$ cat config.mk
export PLATFORM = asap7
export DESIGN_NAME = tick_scheduler
export DESIGN_NICKNAME = d
export VERILOG_FILES = /design/src/rtl/tick_scheduler.sv
export SDC_FILE = /design/constraint.sdc
export NUM_CORES = 1
export LEC_CHECK = 0
export ABC_AREA = 1
export BUFFER_PORTS_ARGS = -buffer_cell BUFx4_ASAP7_75t_R
export CAP_MARGIN = 20
export CORE_MARGIN = 1
export CORE_UTILIZATION = 63
export CORNER = TC
export DETAILED_ROUTE_END_ITERATION = 10
export HOLD_SLACK_MARGIN = 3.0
export PLACE_DENSITY = 0.83
export SYNTH_ARGS = -nofsm -noshare
export SYNTH_HDL_FRONTEND = slang
export SYNTH_SLANG_ARGS = --single-unit
$ cat constraint.sdc
# times in ps, capacitances in fF
create_clock -name clk100MHz -period 470 [get_ports clk100MHz]
set_input_delay 47 -clock clk100MHz [delete_from_list [all_inputs] [get_ports clk100MHz]]
set_output_delay 47 -clock clk100MHz [all_outputs]
set_load 1 [all_outputs]
$ cat src/rtl/tick_scheduler.sv
// tick_scheduler: four-channel programmable timebase.
// A free-running prescaler divides the clock down to a shared base tick
// (CLK_HZ/TICK_HZ clocks). Each channel counts base ticks up to its own
// programmable period and emits a one-cycle tick plus a toggling square wave.
//
// Ports:
//   clk100MHz   system clock, rising edge
//   rst_n       asynchronous active-low reset
//   cfg_we      period write strobe (no back-pressure)
//   cfg_ch      channel index for the write
//   cfg_period  new period in base ticks, 0 disables the channel
//   cfg_ack     registered cfg_we
//   run         per-channel level enable
//   base_tick   one-cycle pulse every CLK_HZ/TICK_HZ clocks
//   tick        per-channel one-cycle pulse
//   sq          per-channel square output, toggles on every tick
module tick_scheduler #(
   parameter int unsigned CLK_HZ  = 100_000_000,
   parameter int unsigned TICK_HZ = 1000,
   parameter int unsigned PW      = 16
) (
   input  logic          clk100MHz,
   input  logic          rst_n,
   input  logic          cfg_we,
   input  logic [1:0]    cfg_ch,
   input  logic [PW-1:0] cfg_period,
   output logic          cfg_ack,
   input  logic [3:0]    run,
   output logic          base_tick,
   output logic [3:0]    tick,
   output logic [3:0]    sq
);

   // DIV must be an integer >= 2; the counter width follows from it.
   localparam int unsigned DIV = CLK_HZ / TICK_HZ;
   localparam int unsigned CW  = (DIV > 1) ? $clog2(DIV) : 1;
   localparam int unsigned NCH = 4;

   localparam logic [CW-1:0] PRE_LAST   = CW'(DIV - 1);
   localparam logic [PW-1:0] PERIOD_RST = PW'(1000);

   logic [CW-1:0] pre_cnt;

   logic [PW-1:0] period_q [NCH];
   logic [PW-1:0] period_d [NCH];
   logic [PW-1:0] cnt_q    [NCH];
   logic [PW-1:0] cnt_d    [NCH];
   logic [NCH-1:0] tick_d;
   logic [NCH-1:0] sq_d;

   // Free-running prescaler, independent of run and configuration.
   always_ff @(posedge clk100MHz or negedge rst_n) begin
      if (!rst_n) begin
         pre_cnt   <= '0;
         base_tick <= 1'b0;
      end else if (pre_cnt == PRE_LAST) begin
         pre_cnt   <= '0;
         base_tick <= 1'b1;
      end else begin
         pre_cnt   <= pre_cnt + CW'(1);
         base_tick <= 1'b0;
      end
   end

   // Acknowledge is simply the write strobe delayed by one cycle.
   always_ff @(posedge clk100MHz or negedge rst_n) begin
      if (!rst_n) begin
         cfg_ack <= 1'b0;
      end else begin
         cfg_ack <= cfg_we;
      end
   end

   // Per-channel next state: write > stopped > disabled > base tick > hold.
   always_comb begin
      tick_d = '0;
      sq_d   = sq;
      for (int i = 0; i < NCH; i++) begin
         period_d[i] = period_q[i];
         cnt_d[i]    = cnt_q[i];
         if (cfg_we && (cfg_ch == 2'(i))) begin
            // A write restarts the phase but leaves the square level alone.
            period_d[i] = cfg_period;
            cnt_d[i]    = '0;
         end else if (!run[i]) begin
            cnt_d[i] = '0;
            sq_d[i]  = 1'b0;
         end else if (period_q[i] == '0) begin
            cnt_d[i] = '0;
         end else if (base_tick) begin
            // period_q >= 1 here, so period_q - 1 cannot underflow.
            if (cnt_q[i] == period_q[i] - PW'(1)) begin
               cnt_d[i]  = '0;
               tick_d[i] = 1'b1;
               sq_d[i]   = ~sq[i];
            end else begin
               cnt_d[i] = cnt_q[i] + PW'(1);
            end
         end
      end
   end

   // Channel state registers.
   always_ff @(posedge clk100MHz or negedge rst_n) begin
      if (!rst_n) begin
         for (int i = 0; i < NCH; i++) begin
            period_q[i] <= PERIOD_RST;
            cnt_q[i]    <= '0;
         end
         tick <= '0;
         sq   <= '0;
      end else begin
         for (int i = 0; i < NCH; i++) begin
            period_q[i] <= period_d[i];
            cnt_q[i]    <= cnt_d[i];
         end
         tick <= tick_d;
         sq   <= sq_d;
      end
   end

endmodule

-- Yosys cells after proc, flatten, opt, wreduce, memory -nomap -nowiden
Cells that the tools add are included.
- $add $sub $neg: 9
- equal/unequal tests: 24
- reduce and logical (&&, ||, !) cells: 13
- bitwise logic cells: 8
- multiplexer cells: 58
- operators with widths (cell ; number):
    $mux W16 ; 20
    $add A16 B1 Y16 const B ; 4
    $eq A16 B16 Y1 ; 4
    $logic_not A16 Y1 ; 4
    $sub A16 B1 Y16 const B ; 4
    $mux W1 ; 37
    $add A17 B1 Y17 const B ; 1
    $eq A17 B17 Y1 const B ; 1
    $mux W17 ; 1
    $ne A2 B1 Y1 const B ; 8
    $ne A4 B1 Y1 const B ; 4
    $reduce_and A4 Y1 ; 4
    $ne A2 B2 Y1 const B ; 4
    $not A1 Y1 ; 8
    $eq A2 B2 Y1 const B ; 2
    $logic_and A1 B1 Y1 ; 4
    $eq A2 B1 Y1 const B ; 1
    $logic_not A2 Y1 ; 1
- flip-flop bits (word level): 155
- output and inout bits: 10
- bits of input ports: 25
- logic and storage cells: 128

-- Logic depth before layout (Yosys ltp)
- word-level depth: 7
- mapped depth: 14
- gate-level depth less buffers: 13

-- Worst setup path before layout
OpenSTA, ideal clock, no wires.
- path kind: register to register
- from: reg period_q[49] in the netlist's numbering
- to: reg cnt_q[61] in the netlist's numbering
- library setup time: 24.4 ps
- data arrival time: 372.9 ps
- buffers on the path: 1
- data required time: 445.6 ps
- period minus slack after synthesis: 397.2 ps
- path slack: 72.8 ps
- cell stages (with the launch flop): 13
- cell sequence: DFFASRHQNx1 -> NAND2x2 -> NOR2x2 -> NAND2x2 -> NOR3x2 -> XOR2x2 -> NOR2x1 -> NAND2x1 -> NOR2x1 -> AOI21x1 -> NAND2x2 -> BUFx12f -> OAI21x1
- cells in the longest elaborated chain, start to end: 7
- elaborated cells on any way between the ends: 9
- those cells by class: 1 x add/sub; 2 x eq/ne; 5 x mux; 1 x reduce/logical
- RTL lines (item ; RTL line ; RTL):
    start: declaration ; 44 ; logic [PW-1:0] period_q [NCH];
    start signal: indexed assignment ; 114 ; period_q[i] <= period_d[i];
    $sub A16 B1 Y16 ; 92 ; if (cnt_q[i] == period_q[i] - PW'(1)) begin
    $eq A16 B16 Y1 ; 92 ;
    $mux W16 ; 92 ;
    $mux W16 ; 90 ; end else if (base_tick) begin
    $mux W16 ; 88 ; end else if (period_q[i] == '0) begin
    $mux W16 ; 85 ; end else if (!run[i]) begin
    $mux W16 ; 81 ; if (cfg_we && (cfg_ch == 2'(i))) begin
    end signal: indexed assignment ; 115 ; cnt_q[i] <= cnt_d[i];
    end: declaration ; 46 ; logic [PW-1:0] cnt_q [NCH];
Several ways; a longest one is shown, not always the timed one. The select of a mux whose other input is x is not followed.
A chain may end at the register's enable or synchronous reset.

-- Worst setup path in the final report
- from: reg period_q[0] in the netlist's numbering
- to: reg cnt_q[9] in the netlist's numbering
The elaborated chain is that of the path after synthesis.

==> results.cfg <==
[timing]
setup_viol = 0
relSlewSlack_pct = 25.84
finalHoldViolCount = 0
maxSlewViolCount = 0
finalWorstSetupSlack_ps = 39.30
setup-tns-final_ps = 0
timing.fmax_mhz = 2322
rsz0062_at_grt = no
skew_ps = 6.457
period_needed_ps = 430.7
tightest_slew_ps = 237.3
finalCritPeriodShare_pct = 91.64

[global_route]
grt_pass1_vias = 10070
use_m4_pct = 1.643
grt_max_degree = 70
grt_pass1_wl_um = 4842
m2_usage_pct = 25.57
grt.total_usage_pct = 10.81
grt_overflow = 0
grtUsagem3_pct = 23.13
top_usage_layer = M2

[pwr]
switching_share_pct = 40.77
p_comb_share_pct = 35.4
p_per_area_nw_per_um2 = 5958
intPower_w = 0.0006719
seq_power_share_pct = 32.0
leakage_nw = 131.5
ir_drop_uv = 4153
p_clk_share_pct = 32.5
p_switching_w = 0.0004626

[detailed_routing]
drt-wirelength-per-cell_um = 1.837
post-route-drc-count = 0
ant_nets = 0
postRouteWirelength_um = 2957
drt-initial-drc-count = 201
via_count = 10960
wl_m2_um = 1108
dr.pass1.iters = 4
wl_m4_um = 216
routed-wl-m3_um = 1570
viasPerCell = 6.809

[clock_network]
clock_latency_ps = 87
cts_setup_buffers = 0
clkSinkCount = 155
cts_tree = built
cts_buffers = 17
path_clk_slew_ps = 20
cts-root-buf = BUFx4
hold_buffers = 23
cts_resized = 0
cts_max_path_buffers = 2
htreeDepth = 4

[setup_path]
cp-startpoint = period_q[0]
worstPathArrival_ps = 493
r2r_slack_ps = 39
regToRegStartpoint = period_q[0]
start_kind = flop
r2r_cells = 10
worstSetupPathType = flop to flop
cp.required_ps = 532
reg2reg_to = cnt_q[9]
critPathMaxFanout = 11
endpoint_kind = flop

[place]
gp_congestion = 0.5821
port_buffers = 34
hpwl_um = 2264
post-place-ws_ps = 50.35

[synthesis]
yosys-top-cells-area = DFFASRHQNx1 (34%), XOR2x2 (11%), NOR2x1 (9.8%)
ys_ff_latch = 155
synthArstFlopShare_pct = 100.0
ys_warn_count = 1
synth-main-ff-cell = DFFASRHQNx1
syn_area_um2 = 171.3
synth.distinct_cells = 33
syn_avg_cell_area_um2 = 0.1345
synthCells = 1274
synth_top_area_share_pct = 34.30
ys_seq_area_share_pct = 34.30
yosysTopAreaCell = DFFASRHQNx1

[final_layout]
final_layout_size_suffix_gt1_share_pct = 21.74
nets = 1502
multi_input_area_um2 = 102.0
seq_area_um2 = 58.76
final_cell_mix = NOR2x1 (192), NAND2x1 (167), DFFASRHQNx1 (155), TIEHIx1 (155), INVx1 (154)
fillers = 1395
n_antenna_cell = 0
area_delta_synth_final_pct = 11.16
layout_commonest_cell = NOR2x1

[floorplan]
initial_core_util_pct = 64.41
die_w_um = 18.49
die-area_um2 = 341.8
core-area_um2 = 265.9
rows = 60
ios = 35
die_h_um = 18.49

[min_path]
hold_class = primary input to asynchronous set/reset pin

[outcome]
status = finished clean

[flow_run]
drv_cap = 0
[registers in the layout, summed over array words and instances (netlist names)]
name       count
cnt_q         64
cfg_ack        1
sq             4
base_tick      1
tick           4
period_q      64
pre_cnt       17
[through the flow]
step | power (W) | util, % | hold slack (ps) | area, um^2 | std cells
after global placement | 0.0007607 | 68.65 | 52.44 | 182.6 | 1554
after global routing | 0.001170 | 71.60 | 3.426 | 190.4 | 1610
after floorplan | 0.0007228 | - | 20.33 | 178.0 | 1428
after CTS | 0.001136 | 71.57 | 3.938 | 190.3 | 1609
final | 0.001135 | 71.60 | 7.338 | 190.4 | 1610
after detailed placement | 0.0007661 | 68.65 | 53.13 | 182.6 | 1554
[cells in the mapped netlist (30+ instances only)]
library cell    n
AND2x2         31
NOR2x1        192
AO21x1         82
OAI21x1        84
INVx1         154
NAND2x1       167
DFFASRHQNx1   155
AND3x1         37
AOI21x1        30
XOR2x2        118
NAND3x1        42
[critical path: stages, from the launching register on]
cell	delay [ps]
DFFASRHQNx1	87
NAND2x2	31
NOR2x2	26
NAND2x2	26
NOR2x1	23
NAND2x2	22
INVx1	14
AOI21x1	19
AND3x1	53
INVx1	68
OAI22x1	32
[per-layer routing]
layer / vias to the layer above / share of wire (%)
M5: 4 / 2.0
M1: 4283 / -
M4: 49 / 7.3
M2: 6128 / 37
M7: - / 0
M6: 0 / 0.068
M3: 498 / 53
[how the worst max path moves through the flow]
stage / to / slack [ps] / cells after the start
2_1_floorplan: cnt_q[61] / 73 / 12
3_3_place_gp: cnt_q[8] / 56 / 10
3_5_place_dp: cnt_q[50] / 50 / 11
4_1_cts: cnt_q[9] / 41 / 10
5_1_grt: cnt_q[9] / 26 / 10
6_report: cnt_q[9] / 39 / 10
[power by group through the flow]
stage	Combinational (W)	Sequential (W)	Clock [W]
2_1_floorplan	0.000372	0.000351	0
3_3_place_gp	0.000392	0.000369	0
3_5_place_dp	0.000397	0.000369	0
4_1_cts	0.000402	0.000363	0.000371
5_1_grt	0.000421	0.000366	0.000383
6_report	0.000402	0.000363	0.000369
[cell families (layout without fill, tap and decap cells)]
group | after synthesis | in the layout | synth area share [%]
buffers and inverters | 196 | 258 | 6.120
other | 1 | 155 | 0.02553
XOR/XNOR | 149 | 149 | 13.97
AND/OR/NAND/NOR | 549 | 549 | 31.57
flip-flops | 155 | 155 | 34.30
AO/OA/AOI/OAI | 224 | 224 | 14.02
[final cells by class]
type | count | share of cell area [%]
timing repair buffer | 71 | 3.400
inverter | 155 | 3.568
clock inverter | 13 | 1.217
sequential | 155 | 30.86
tie | 155 | 3.560
tap | 120 | 1.838
multi-input combinational | 922 | 53.58
clock buffer | 19 | 1.983
Note: power is estimated with default switching activity, not from simulation.
